==> config.mk <==
export PLATFORM = ihp-sg13g2
export DESIGN_NAME = fpu_issue
export DESIGN_NICKNAME = d
export VERILOG_FILES = /design/src/rtl/fpu_pkg.sv /design/src/rtl/fpu_issue.sv
export SDC_FILE = /design/constraint.sdc
export NUM_CORES = 1
export LEC_CHECK = 0
export BUFFER_PORTS_ARGS = -buffer_cell sg13g2_buf_1
export CORE_MARGIN = 20
export CORE_UTILIZATION = 49
export DETAILED_ROUTE_END_ITERATION = 16
export PLACE_DENSITY = 0.93
export SYNTH_ARGS = -nofsm -noshare
export SYNTH_HDL_FRONTEND = slang
export SYNTH_SLANG_ARGS = --single-unit
==> constraint.sdc <==
create_clock -name sys_clk -period 1.3 [get_ports sys_clk]
set_input_delay 0.065 -clock sys_clk [delete_from_list [all_inputs] [get_ports sys_clk]]
set_output_delay 0.065 -clock sys_clk [all_outputs]
set_load 0.02 [all_outputs]
==> src/rtl/fpu_pkg.sv <==
// Shared types for the FPU issue/writeback front end.
//   fpu_op_e       3-bit encoded FP operation as issued by the core
//   issue_state_e  sequencing states of fpu_issue
//   op_to_onehot   encoded op -> one-hot FPU opcode (bit n = op n)
package fpu_pkg;

    localparam int unsigned FPU_DATA_W = 32;

    typedef enum logic [2:0] {
        OP_FADD  = 3'd0,
        OP_FSUB  = 3'd1,
        OP_FMUL  = 3'd2,
        OP_FDIV  = 3'd3,
        OP_FSQRT = 3'd4,
        OP_FTOI  = 3'd5,
        OP_ITOF  = 3'd6,
        OP_FABS  = 3'd7
    } fpu_op_e;

    typedef enum logic [1:0] {
        IDLE,
        ISSUE,
        WAIT,
        DONE
    } issue_state_e;

    function automatic logic [7:0] op_to_onehot(input fpu_op_e op);
        return 8'b1 << op;
    endfunction

endpackage

==> src/rtl/fpu_issue.sv <==
// Issue/writeback front end for the FPU: takes one request at a time from the core,
// pulses a one-hot opcode for one cycle, holds the operands while the FPU works,
// then presents the result (or a forced timeout response) to writeback.
//
// Ports:
//   sys_clk, rstn                      clock, async active-low reset
//   req_valid/req_ready                core request handshake
//   req_op, req_rs1, req_rs2, req_rd   encoded op, operands, destination tag
//   fpu_opcode, fpu_x1, fpu_x2         one-hot opcode pulse and held operands to the FPU
//   fpu_y, fpu_ovf, fpu_unf, fpu_valid result coming back from the FPU
//   resp_valid/resp_ready              writeback handshake
//   resp_data, resp_rd, resp_timeout   response payload
//   flag_ovf, flag_unf, flag_clr       sticky exception flags and their clear
//   busy                               an operation is in flight
module fpu_issue
    import fpu_pkg::*;
#(
    parameter int unsigned TIMEOUT_CYCLES = 64,
    parameter int unsigned TAG_W          = 5
) (
    input  logic                  sys_clk,
    input  logic                  rstn,
    input  logic                  req_valid,
    output logic                  req_ready,
    input  logic [2:0]            req_op,
    input  logic [FPU_DATA_W-1:0] req_rs1,
    input  logic [FPU_DATA_W-1:0] req_rs2,
    input  logic [TAG_W-1:0]      req_rd,
    output logic [7:0]            fpu_opcode,
    output logic [FPU_DATA_W-1:0] fpu_x1,
    output logic [FPU_DATA_W-1:0] fpu_x2,
    input  logic [FPU_DATA_W-1:0] fpu_y,
    input  logic                  fpu_ovf,
    input  logic                  fpu_unf,
    input  logic                  fpu_valid,
    output logic                  resp_valid,
    input  logic                  resp_ready,
    output logic [FPU_DATA_W-1:0] resp_data,
    output logic [TAG_W-1:0]      resp_rd,
    output logic                  resp_timeout,
    output logic                  flag_ovf,
    output logic                  flag_unf,
    input  logic                  flag_clr,
    output logic                  busy
);

    localparam int unsigned CNT_W = (TIMEOUT_CYCLES > 1) ? $clog2(TIMEOUT_CYCLES) : 1;
    localparam logic [CNT_W-1:0] CNT_LAST = CNT_W'(TIMEOUT_CYCLES - 1);

    issue_state_e          state_q, state_d;
    logic [CNT_W-1:0]      cnt_q, cnt_d;
    logic [TAG_W-1:0]      rd_q, rd_d;
    logic [7:0]            opcode_q, opcode_d;
    logic [FPU_DATA_W-1:0] x1_q, x1_d, x2_q, x2_d;
    logic                  resp_valid_q, resp_valid_d;
    logic [FPU_DATA_W-1:0] resp_data_q, resp_data_d;
    logic [TAG_W-1:0]      resp_rd_q, resp_rd_d;
    logic                  resp_timeout_q, resp_timeout_d;
    logic                  flag_ovf_q, flag_ovf_d, flag_unf_q, flag_unf_d;
    logic                  set_ovf, set_unf;

    always_comb begin
        state_d        = state_q;
        cnt_d          = cnt_q;
        rd_d           = rd_q;
        opcode_d       = opcode_q;
        x1_d           = x1_q;
        x2_d           = x2_q;
        resp_valid_d   = resp_valid_q;
        resp_data_d    = resp_data_q;
        resp_rd_d      = resp_rd_q;
        resp_timeout_d = resp_timeout_q;
        set_ovf        = 1'b0;
        set_unf        = 1'b0;

        case (state_q)
            IDLE: begin
                if (req_valid) begin
                    x1_d     = req_rs1;
                    x2_d     = req_rs2;
                    rd_d     = req_rd;
                    opcode_d = op_to_onehot(fpu_op_e'(req_op));
                    state_d  = ISSUE;
                end
            end
            ISSUE: begin
                // fpu_valid is deliberately not looked at here
                opcode_d = '0;
                cnt_d    = '0;
                state_d  = WAIT;
            end
            WAIT: begin
                if (cnt_q != '1) begin
                    cnt_d = cnt_q + 1'b1;
                end
                // A real result takes priority over a timeout landing in the same cycle
                if (fpu_valid) begin
                    resp_data_d    = fpu_y;
                    resp_timeout_d = 1'b0;
                    resp_valid_d   = 1'b1;
                    resp_rd_d      = rd_q;
                    set_ovf        = fpu_ovf;
                    set_unf        = fpu_unf;
                    state_d        = DONE;
                end else if (cnt_q == CNT_LAST) begin
                    resp_data_d    = '0;
                    resp_timeout_d = 1'b1;
                    resp_valid_d   = 1'b1;
                    resp_rd_d      = rd_q;
                    state_d        = DONE;
                end
            end
            DONE: begin
                if (resp_ready) begin
                    resp_valid_d = 1'b0;
                    state_d      = IDLE;
                end
            end
            default: state_d = IDLE;
        endcase

        // A capture beats a simultaneous clear
        flag_ovf_d = set_ovf | (flag_ovf_q & ~flag_clr);
        flag_unf_d = set_unf | (flag_unf_q & ~flag_clr);
    end

    always_ff @(posedge sys_clk or negedge rstn) begin
        if (!rstn) begin
            state_q        <= IDLE;
            cnt_q          <= '0;
            rd_q           <= '0;
            opcode_q       <= '0;
            x1_q           <= '0;
            x2_q           <= '0;
            resp_valid_q   <= 1'b0;
            resp_data_q    <= '0;
            resp_rd_q      <= '0;
            resp_timeout_q <= 1'b0;
            flag_ovf_q     <= 1'b0;
            flag_unf_q     <= 1'b0;
        end else begin
            state_q        <= state_d;
            cnt_q          <= cnt_d;
            rd_q           <= rd_d;
            opcode_q       <= opcode_d;
            x1_q           <= x1_d;
            x2_q           <= x2_d;
            resp_valid_q   <= resp_valid_d;
            resp_data_q    <= resp_data_d;
            resp_rd_q      <= resp_rd_d;
            resp_timeout_q <= resp_timeout_d;
            flag_ovf_q     <= flag_ovf_d;
            flag_unf_q     <= flag_unf_d;
        end
    end

    assign req_ready    = (state_q == IDLE);
    assign busy         = (state_q != IDLE);
    assign fpu_opcode   = opcode_q;
    assign fpu_x1       = x1_q;
    assign fpu_x2       = x2_q;
    assign resp_valid   = resp_valid_q;
    assign resp_data    = resp_data_q;
    assign resp_rd      = resp_rd_q;
    assign resp_timeout = resp_timeout_q;
    assign flag_ovf     = flag_ovf_q;
    assign flag_unf     = flag_unf_q;

endmodule
==> results of run 1 <==
-- cell usage after synthesis --
| cell type | n | share of area (%) |
|---|---|---|
| nand2_2 | 1 | 0.12 |
| nand3b_1 | 1 | 0.14 |
| mux2_1 | 74 | 15 |
| a21oi_1 | 2 | 0.20 |
| nand2_1 | 16 | 1.3 |
| a221oi_1 | 4 | 0.63 |
| or2_1 | 2 | 0.20 |
| buf_4 | 11 | 1.7 |
| and2_1 | 5 | 0.49 |
| nand4_1 | 3 | 0.35 |
| nand3_1 | 36 | 3.5 |
| buf_1 | 6 | 0.47 |
| dfrbpq_1 | 126 | 67 |
| buf_2 | 6 | 0.59 |
| inv_1 | 36 | 2.1 |
| o21ai_1 | 46 | 4.5 |
| nand2b_1 | 6 | 0.59 |
| nor2_2 | 1 | 0.12 |
| and4_1 | 1 | 0.16 |
| a21o_1 | 2 | 0.28 |
| nor2b_1 | 4 | 0.39 |
| and3_2 | 1 | 0.14 |
| nor2_1 | 6 | 0.47 |
-- power by group through the flow --
stage	combinational (uW)	sequential, uW	clock [uW]
6_report	4320	8390	2980
5_1_grt	4610	8510	3170
4_1_cts	4150	8320	2960
3_5_place_dp	3910	8360	0
3_3_place_gp	3780	8280	0
2_1_floorplan	1490	9120	0
-- cells by family after synthesis --
family,Yosys count
AOI/OAI and AO/OA,54
buffers and inverters,59
DFF,126
muxes,74
and+or+nand+nor,83
-- final timing paths --
| path | startpoint | end | slack [ps] | cells past startpoint |
|---|---|---|---|---|
| worst max-delay path | state_q[0]$_DFFE_PN0P_ | fpu_opcode[1]$_DFFE_PN0P_ | 40 | 6 |
| worst min-delay path | rstn | fpu_x1[23]$_DFFE_PN0P_ | 20 | 1 |
| worst max register to register | state_q[0]$_DFFE_PN0P_ | fpu_opcode[1]$_DFFE_PN0P_ | 40 | 6 |
| worst min register to register | resp_data[14]$_DFFE_PN0P_ | resp_data[14]$_DFFE_PN0P_ | 290 | 2 |
| max in group asynchronous | rstn | cnt_q[4]$_DFFE_PN0P_ | 860 | 4 |
| min in group sys_clk | fpu_y[14] | resp_data[14]$_DFFE_PN0P_ | 190 | 4 |
-- state kept, by name, indices dropped and copies added, names as in the netlist --
register / flops
flag_ovf: 1
resp_timeout: 1
fpu_x1: 32
resp_data: 32
resp_valid: 1
state_q: 2
flag_unf: 1
cnt_q: 6
rd_q: 5
fpu_opcode: 8
fpu_x2: 32
resp_rd: 5
-- per-layer routing --
layer   up-vias  GRT usage, %  routed length, um
Metal1     2324             -                  -
Metal2     2399         32.30              15450
Metal5        -             0                  0
Metal4        0         1.078               1453
Metal3      219         15.38              10520
-- through the flow --
stage	total power, uW	util [%]	setup WS, ps
CTS	15430	76.93	28.97
global placement	12060	61.85	178.6
finish	15680	77.20	40.44
global route	16300	77.20	-20.13
detailed placement	12270	61.85	99.92
floorplan	10600	-	362.3
-- repair_timing --
| action | CTS | global route |
|---|---|---|
| hold buffers | 114 | 0 |
| setup buffers | 0 | 5 |
| endpoints found under the setup margin | 0 | 4 |
| hold endpoints to repair | 114 | 0 |
| resized for setup | 0 | 5 |
-- final cells by class --
class	count	area, um^2	share of cell area (%)
multi-input cells	211	2602	18.62
flip-flops and latches	126	6176	44.20
inverters	36	196.0	1.402
clock buffers	49	856.4	6.129
repair buffers	405	4131	29.57
clock inverters	2	10.89	0.07791
==> impl_metrics.toml, run 1 <==
[pwr]
cellInternalPower_uw = 11360
switchingPower_uw = 4327
combPwrFrac_pct = 27.5
cellPowerDensity_mw_per_mm2 = 1122
seq_power_share_pct = 53.5
worst_ir_drop_vdd_mv = 11.35
power.leakage_uw = 0.3977
swShare_pct = 27.59
clockPowerShare_pct = 19.0

[grt]
grt_pass1_wl_um = 39800
grt_antenna_before_repair = 0
gr-total-overflow = 0
grt_use_total_pct = 11.64
grt_pass1_vias = 5009
grt_max_degree = 17

[clock_tree]
cts_tree = "built"
cts_max_level = 5
cts.sink_count = 126
clk_pin_slew_ps = 40
cts_buffers = 49
clk_latency_ps = 420
cts-root-buf = "buf_4"
clock_tree.buffer_depth = 3

[synthesis]
yosys.area_share.simple_pct = 7.968
synth.ff_latch_count = 126
netlist_area_mm2 = 0.009223
synth.net_count = 508
synth_xor_area_share_pct = 0
yosysUniqueCellTypes = 23
synth_comb_area_leader = "multiplexers"
syn_inst = 396
ys_warn_count = 1
avgSynthCellArea_um2 = 23.29
synth-compound-area-share_pct = 5.627
seq_area_frac_synth_pct = 66.93
muxShareOfSynthArea_pct = 14.56

[worst_setup_path]
critPathMaxStageDelay_ps = 390
crit_arrival_ps = 1560
cpLargestDelayFamily = "buffers and inverters"
crit_path_max_fanout = 8
cp_num_buf_inv = 2
crit_path_top_delay_cell = "dlygate4sd3_1"
endpoint_kind = "flop"
crit_required_ps = 1600
start_kind = "flop"
path_class = "reg -> reg"
crit_chain = "nor2_2 -> nand2_2 -> buf_8 -> or2_2 -> o21ai_1 -> dlygate4sd3_1"

[placement]
port_buffers = 226
dp_cells = 660
place_hpwl_um = 17200
placed_area_mm2 = 0.01119
gp_congestion = 0.6049

[route]
wl_um = 27430
dr.pass1.iters = 4
drc = 0
drtIter0Drc = 342
final_antenna_net_count = 0
wire_per_inst_um = 33.08
vias = 4942
viasPerCell = 5.961

[timing]
drv_fanout = 1
timing.hold.ws_ps = 21.42
clock_skew_ps = 13.05
finalCritPeriodShare_pct = 96.89
max-slew-margin-rel_pct = 90.13
setup-tns-final_ps = 0
tightest_slew_ps = 247.5
slew_violations = 0
final-setup-viol-count = 0
timing.fmax_mhz = 793.9
hold_viol = 0
period_needed_ps = 1260

[floorplanning]
die_w_um = 177.2
die-area_mm2 = 0.03140
die_y_um = 177.2
start_util_pct = 50.96
coreArea_mm2 = 0.01810
ioPinCount = 227
taps = 0
rows = 35

[run_status]
outcome = "finished with violations"
failed_checks = "fanout limit"

[min_path]
min_path_type = "in -> async"

[cells_and_area]
area_growth_pct = 51.51
fillerInstances = 654
final_common_cell = "buf_1"
fin_cells = 829
fin_nets = 941
drive_above_1_share_pct = 9.650
fin_area_mm2 = 0.01397
antenna_cells = 0
final_cell_mix = "268 x buf_1, 124 x dfrbpq_1, 113 x dlygate4sd3_1"

[job]
drv_cap = 0
Power figures use the tool's default switching activity.
==> run 2: changes to the inputs <==
--- a/config.mk
+++ b/config.mk
@@ -6,10 +6,12 @@
 export NUM_CORES = 1
 export LEC_CHECK = 0
 export BUFFER_PORTS_ARGS = -buffer_cell sg13g2_buf_1
+export CELL_PAD_IN_SITES_DETAIL_PLACEMENT = 1
+export CELL_PAD_IN_SITES_GLOBAL_PLACEMENT = 1
 export CORE_MARGIN = 20
-export CORE_UTILIZATION = 49
+export CORE_UTILIZATION = 35
 export DETAILED_ROUTE_END_ITERATION = 16
-export PLACE_DENSITY = 0.93
+export PLACE_DENSITY = 0.88
 export SYNTH_ARGS = -nofsm -noshare
 export SYNTH_HDL_FRONTEND = slang
 export SYNTH_SLANG_ARGS = --single-unit
==> constraint.sdc (replaced) <==
create_clock -name sys_clk -period 1.13 [get_ports sys_clk]
set_input_delay 0.0565 -clock sys_clk [delete_from_list [all_inputs] [get_ports sys_clk]]
set_output_delay 0.0565 -clock sys_clk [all_outputs]
set_load 0.02 [all_outputs]
==> run 2 against run 1 <==
Largest power group unchanged. Sequential share of layout area fell by 2.3 points. The flow still finishes with violations (fanout limit). Hold slack improved by 1.4 ps. Cell area rose by 5.4%. Highest routed layer unchanged. Wire length is 7.2% higher. Die area up 30%. Setup slack gained 41 ps.
==> impl_metrics.toml, run 2 (synthesis gave the netlist of run 1 again) <==
[run_status]
outcome = "finished with violations"
failed_checks = "fanout limit"

[worst_setup_path]
crit_arrival_ps = 1280
path_class = "reg -> reg"
endpoint_kind = "flop"
crit_required_ps = 1360
crit_path_max_fanout = 7
start_kind = "flop"

[placement]
place_hpwl_um = 18830
placed_area_mm2 = 0.01132
gp_congestion = 0.6036
port_buffers = 226
dp_slack_ps = -36.68
dp_cells = 661

[timing]
clock_skew_ps = 4.396
max-slew-margin-rel_pct = 90.65
period_needed_ps = 1049
finalCritPeriodShare_pct = 92.81
setup_ws_ps = 81.23
tightest_slew_ps = 234.4
final-setup-viol-count = 0
drv_fanout = 1
slew_violations = 0
timing.fmax_mhz = 953.5
hold_viol = 0

[route]
routed-wl-metal3_um = 11520
viasPerCell = 5.707
wire_per_inst_um = 35.47
metal4WireLength_um = 884
drt-metal2-wl_um = 17000
drtIter0Drc = 185
final_antenna_net_count = 0
topRoutingLayerUsed = "Metal4"
drc = 0
dr.pass1.iters = 4
wl_um = 29410
vias = 4731

[cells_and_area]
final_common_cell = "buf_1"
final_cell_mix = "253 x buf_1, 125 x dfrbpq_1, 111 x dlygate4sd3_1"
fin_nets = 941
fin_cells = 829
fin_area_mm2 = 0.01473
fillerInstances = 1537
area_growth_pct = 59.73
antenna_cells = 0
utilization_pct = 57.36
drive_above_1_share_pct = 11.34

[floorplanning]
start_util_pct = 35.91
taps = 0
die-area_mm2 = 0.04094
rows = 42
ioPinCount = 227
die_w_um = 202.3
die_y_um = 202.3
coreArea_mm2 = 0.02568

[pwr]
combPwrFrac_pct = 24.3
cellInternalPower_uw = 15160
clockPowerShare_pct = 28.7
swShare_pct = 26.16
p_total_uw = 20540
power.leakage_uw = 0.7491
worst_ir_drop_vdd_mv = 47.55
cellPowerDensity_mw_per_mm2 = 1394
switchingPower_uw = 5373
seq_power_share_pct = 47.0

[grt]
grt_use_total_pct = 9.535
grt_pass1_vias = 5108
grt_pass1_wl_um = 43320
grt_max_degree = 17
grt_antenna_before_repair = 0
gr-total-overflow = 0

[clock_tree]
cts_buffers = 49
clk_pin_slew_ps = 30
clk_latency_ps = 360
cts-root-buf = "buf_8"
cts.sink_count = 126
cts_max_level = 5
cts_tree = "built"
clock_tree.buffer_depth = 3

[job]
drv_cap = 0

[min_path]
min_path_type = "in -> async"
-- run 2: cell types whose count changed in the layout (fill, tap and decap cells not counted), moves of 2 or more --
cell           change
buf_1             -15
buf_16            +16
buf_2              +6
buf_4             -27
dlygate4sd3_1      -2
buf_8             +22
-- run 2: metal layers --
| layer | track usage [%] | vias up |
|---|---|---|
| Metal2 | 26.23 | 2318 |
| Metal1 | - | 2326 |
| Metal5 | 0 | - |
| Metal4 | 0.4184 | 0 |
| Metal3 | 13.07 | 87 |
-- run 2: power groups by stage --
| stage | Sequential, uW | Combinational, uW | Clock [uW] |
|---|---|---|---|
| final | 9650 | 5000 | 5890 |
| after global routing | 9820 | 5390 | 6180 |
| after CTS | 9600 | 4900 | 5940 |
| after detailed placement | 9620 | 4600 | 0 |
| after global placement | 9520 | 4470 | 0 |
| after floorplan | 10500 | 1710 | 0 |
-- run 2: critical path, cell delays in order, from the launching register on --
cell and delay (ps):
dfrbpq_1 210, and3_2 170, nand4_1 120, buf_4 120, buf_4 90, buf_4 100, nand3_1 50, o21ai_1 70
-- run 2: final cells by class --
class / count / area [um^2] / area share [%]
inverters: 36 / 196.0 / 1.330
clock buffers: 49 / 1504 / 10.21
repair buffers: 405 / 4249 / 28.85
clock inverters: 2 / 10.89 / 0.07390
flip-flops and latches: 126 / 6174 / 41.91
multi-input cells: 211 / 2596 / 17.63
-- run 2: repair_timing --
item                                    CTS  global route
gates resized for setup                   0             9
endpoints found under the setup margin   18            24
endpoints found under the hold margin   114             0
pin swaps                                 2             2
setup buffers                             3             3
hold buffers                            111             0
-- run 2: final timing paths --
check                                           from                         to  slack (ps)  cells past startpoint
setup / recovery                cnt_q[4]$_DFFE_PN0P_   resp_data[9]$_DFFE_PN0P_          80                      7
hold / removal                                  rstn   resp_data[1]$_DFFE_PN0P_          20                      1
setup reg to reg                cnt_q[4]$_DFFE_PN0P_   resp_data[9]$_DFFE_PN0P_          80                      7
hold reg to reg            resp_data[14]$_DFFE_PN0P_  resp_data[14]$_DFFE_PN0P_         290                      2
max in group asynchronous                       rstn  resp_data[31]$_DFFE_PN0P_         670                      3
min in group sys_clk                      req_rs1[2]      fpu_x1[2]$_DFFE_PN0P_         250                      3
-- run 2: stage by stage --
| step | setup TNS (ps) | hold WS [ps] |
|---|---|---|
| final | 0 | 22.85 |
| after global routing | -2.293 | 34.05 |
| after CTS | 0 | 11.57 |
| after detailed placement | -235.7 | 232.6 |
| after global placement | 0 | 226.3 |
| after floorplan | 0 | 153.5 |
==> run 3: changes to the inputs <==
--- a/config.mk
+++ b/config.mk
@@ -9,9 +9,9 @@
 export CELL_PAD_IN_SITES_DETAIL_PLACEMENT = 1
 export CELL_PAD_IN_SITES_GLOBAL_PLACEMENT = 1
 export CORE_MARGIN = 20
-export CORE_UTILIZATION = 35
+export CORE_UTILIZATION = 39
 export DETAILED_ROUTE_END_ITERATION = 16
-export PLACE_DENSITY = 0.88
+export PLACE_DENSITY = 0.92
 export SYNTH_ARGS = -nofsm -noshare
 export SYNTH_HDL_FRONTEND = slang
 export SYNTH_SLANG_ARGS = --single-unit
==> constraint.sdc (replaced) <==
create_clock -name sys_clk -period 1.05 [get_ports sys_clk]
set_input_delay 0.0525 -clock sys_clk [delete_from_list [all_inputs] [get_ports sys_clk]]
set_output_delay 0.0525 -clock sys_clk [all_outputs]
set_load 0.02 [all_outputs]
==> run 3 against run 2 <==
The run ends with fanout limit, setup timing unresolved. Via count increased by 5.5%. Combinational power increased by 9.8%. Count of clock-buffer cells in the layout unchanged. First-iteration DRC count increased by 95%. Setup slack got worse by 85 ps. Wire length increased by 8.4%. Critical path type unchanged. Largest power group unchanged. Highest routed layer is now Metal5.
==> impl_metrics.toml, run 3 (synthesis gave the netlist of run 1 again) <==
[run_status]
outcome = "finished with violations"
failed_checks = "fanout limit, setup timing"

[timing]
drv_fanout = 1
final-setup-viol-count = 4
timing.fmax_mhz = 948.6
rsz0062_at_grt = "yes"
tightest_slew_ps = 350.8
finalCritPeriodShare_pct = 100.4
max-slew-margin-rel_pct = 86.01
timing.hold.ws_ps = 23.30
setup_ws_ps = -4.138
clock_skew_ps = 9.044
period_needed_ps = 1054
slew_violations = 0
hold_viol = 0

[pwr]
swShare_pct = 26.78
clockPowerShare_pct = 28.6
cellPowerDensity_mw_per_mm2 = 1525
worst_ir_drop_vdd_mv = 13.66
power.leakage_uw = 0.5588
combPwrFrac_pct = 24.6
seq_power_share_pct = 46.8
switchingPower_uw = 5975
cellInternalPower_uw = 16340

[floorplanning]
coreArea_mm2 = 0.02264
die_w_um = 193.8
rows = 39
die-area_mm2 = 0.03755
die_y_um = 193.8
ioPinCount = 227
taps = 0
start_util_pct = 40.73

[route]
wire_per_inst_um = 38.46
drt-metal2-wl_um = 18040
viasPerCell = 6.021
drtIter0Drc = 360
final_antenna_net_count = 0
routed-wl-metal3_um = 12270
drc = 0
vias = 4991
metal4WireLength_um = 1510
wl_um = 31890
dr.pass1.iters = 5

[clock_tree]
clk_pin_slew_ps = 20
cts-root-buf = "buf_8"
cts_max_level = 5
cts.sink_count = 126
cts_tree = "built"
clk_latency_ps = 360
clock_tree.buffer_depth = 3
cts_buffers = 49

[cells_and_area]
antenna_cells = 0
fin_nets = 941
final_cell_mix = "262 x buf_1, 123 x dfrbpq_1, 110 x dlygate4sd3_1"
utilization_pct = 64.63
area_growth_pct = 58.69
fillerInstances = 1313
drive_above_1_share_pct = 10.86
final_common_cell = "buf_1"

[worst_setup_path]
cpLargestDelayFamily = "simple AND/OR/NAND/NOR gates"
critPathMaxStageDelay_ps = 180
crit_chain = "and3_2 -> nand4_1 -> buf_4 -> buf_1 -> nand2_2 -> mux2_1"
endpoint_kind = "flop"
path_class = "reg -> reg"
start_kind = "flop"
crit_required_ps = 1290
crit_arrival_ps = 1290
crit_path_top_delay_cell = "dfrbpq_1"
rrSetupSlack_ps = -4
r2r_start = "cnt_q[5]$_DFFE_PN0P_"
cp_num_buf_inv = 2
startpoint = "cnt_q[5]$_DFFE_PN0P_"
crit_path_max_fanout = 6

[placement]
port_buffers = 226
place_hpwl_um = 18960
gp_congestion = 0.6089

[grt]
grt_pass1_vias = 5288
gr-total-overflow = 0
grt_max_degree = 17
grt_pass1_wl_um = 45130
grt_use_total_pct = 11.21
grt_antenna_before_repair = 0

[min_path]
hp-start = "fpu_valid"
min_path_type = "in -> reg"

[job]
drv_cap = 0
run 3: area by class of cell:
class,instances,area [um^2],area share [%]
sequential,126,6178,42.21
inverter,36,196.0,1.339
timing repair buffer,405,4142,28.30
clock buffer,49,1504,10.28
multi-input combinational,211,2604,17.79
clock inverter,2,10.89,0.07439
run 3: routing by layer:
| metal | global-route usage [%] | part of all wire, % | vias up |
|---|---|---|---|
| Metal5 | 0 | 0.20 | - |
| Metal4 | 1.136 | 4.7 | 6 |
| Metal3 | 15.12 | 38 | 169 |
| Metal2 | 30.42 | 57 | 2497 |
| Metal1 | - | - | 2319 |
run 3: repair_timing:
action	CTS	global route
endpoints found under the hold margin	114	0
resized for setup	3	8
pin swaps	1	2
gates cloned	0	0
setup buffers	1	5
endpoints found under the setup margin	9	30
hold buffers	110	0
run 3: power groups by stage:
stage | clock network [uW] | registers [uW] | logic (uW)
2_1_floorplan | 0 | 11300 | 1840
3_3_place_gp | 0 | 10300 | 4800
3_5_place_dp | 0 | 10300 | 5030
4_1_cts | 6350 | 10400 | 5330
5_1_grt | 6660 | 10600 | 5890
6_report | 6370 | 10500 | 5490
run 3: path summary, 6_finish.rpt:
| check | end | depth (start not counted) |
|---|---|---|
| hold / removal | state_q[0]$_DFFE_PN0P_ | 4 |
| max in group asynchronous | fpu_x1[9]$_DFFE_PN0P_ | 3 |
| setup reg to reg | resp_rd[2]$_DFFE_PN0P_ | 6 |
| setup / recovery | resp_rd[2]$_DFFE_PN0P_ | 6 |
| hold reg to reg | resp_data[8]$_DFFE_PN0P_ | 2 |
| min in group asynchronous | fpu_x1[0]$_DFFE_PN0P_ | 1 |
run 3: worst register-to-register path: cells and delay by family, from the launching register on:
family | cells | stage delay, ps
buffers and inverters | 2 | 200
flip-flops | 1 | 180
AND/OR/NAND/NOR | 3 | 380
multiplexers | 1 | 180
run 3: metrics by stage:
| step | cells | TNS, ps | cell area, um^2 | worst slack, ps | power, uW |
|---|---|---|---|---|---|
| floorplan | 396 | 0 | 9223 | 112.3 | 13130 |
| global route | 829 | -257.3 | 14640 | -42.98 | 23180 |
| global placement | 663 | 0 | 11250 | 47.22 | 15060 |
| CTS | 825 | 0 | 14580 | 2.831 | 22040 |
| detailed placement | 663 | -202.0 | 11250 | -71.69 | 15370 |
| finish | 829 | -10.72 | 14640 | -4.138 | 22310 |
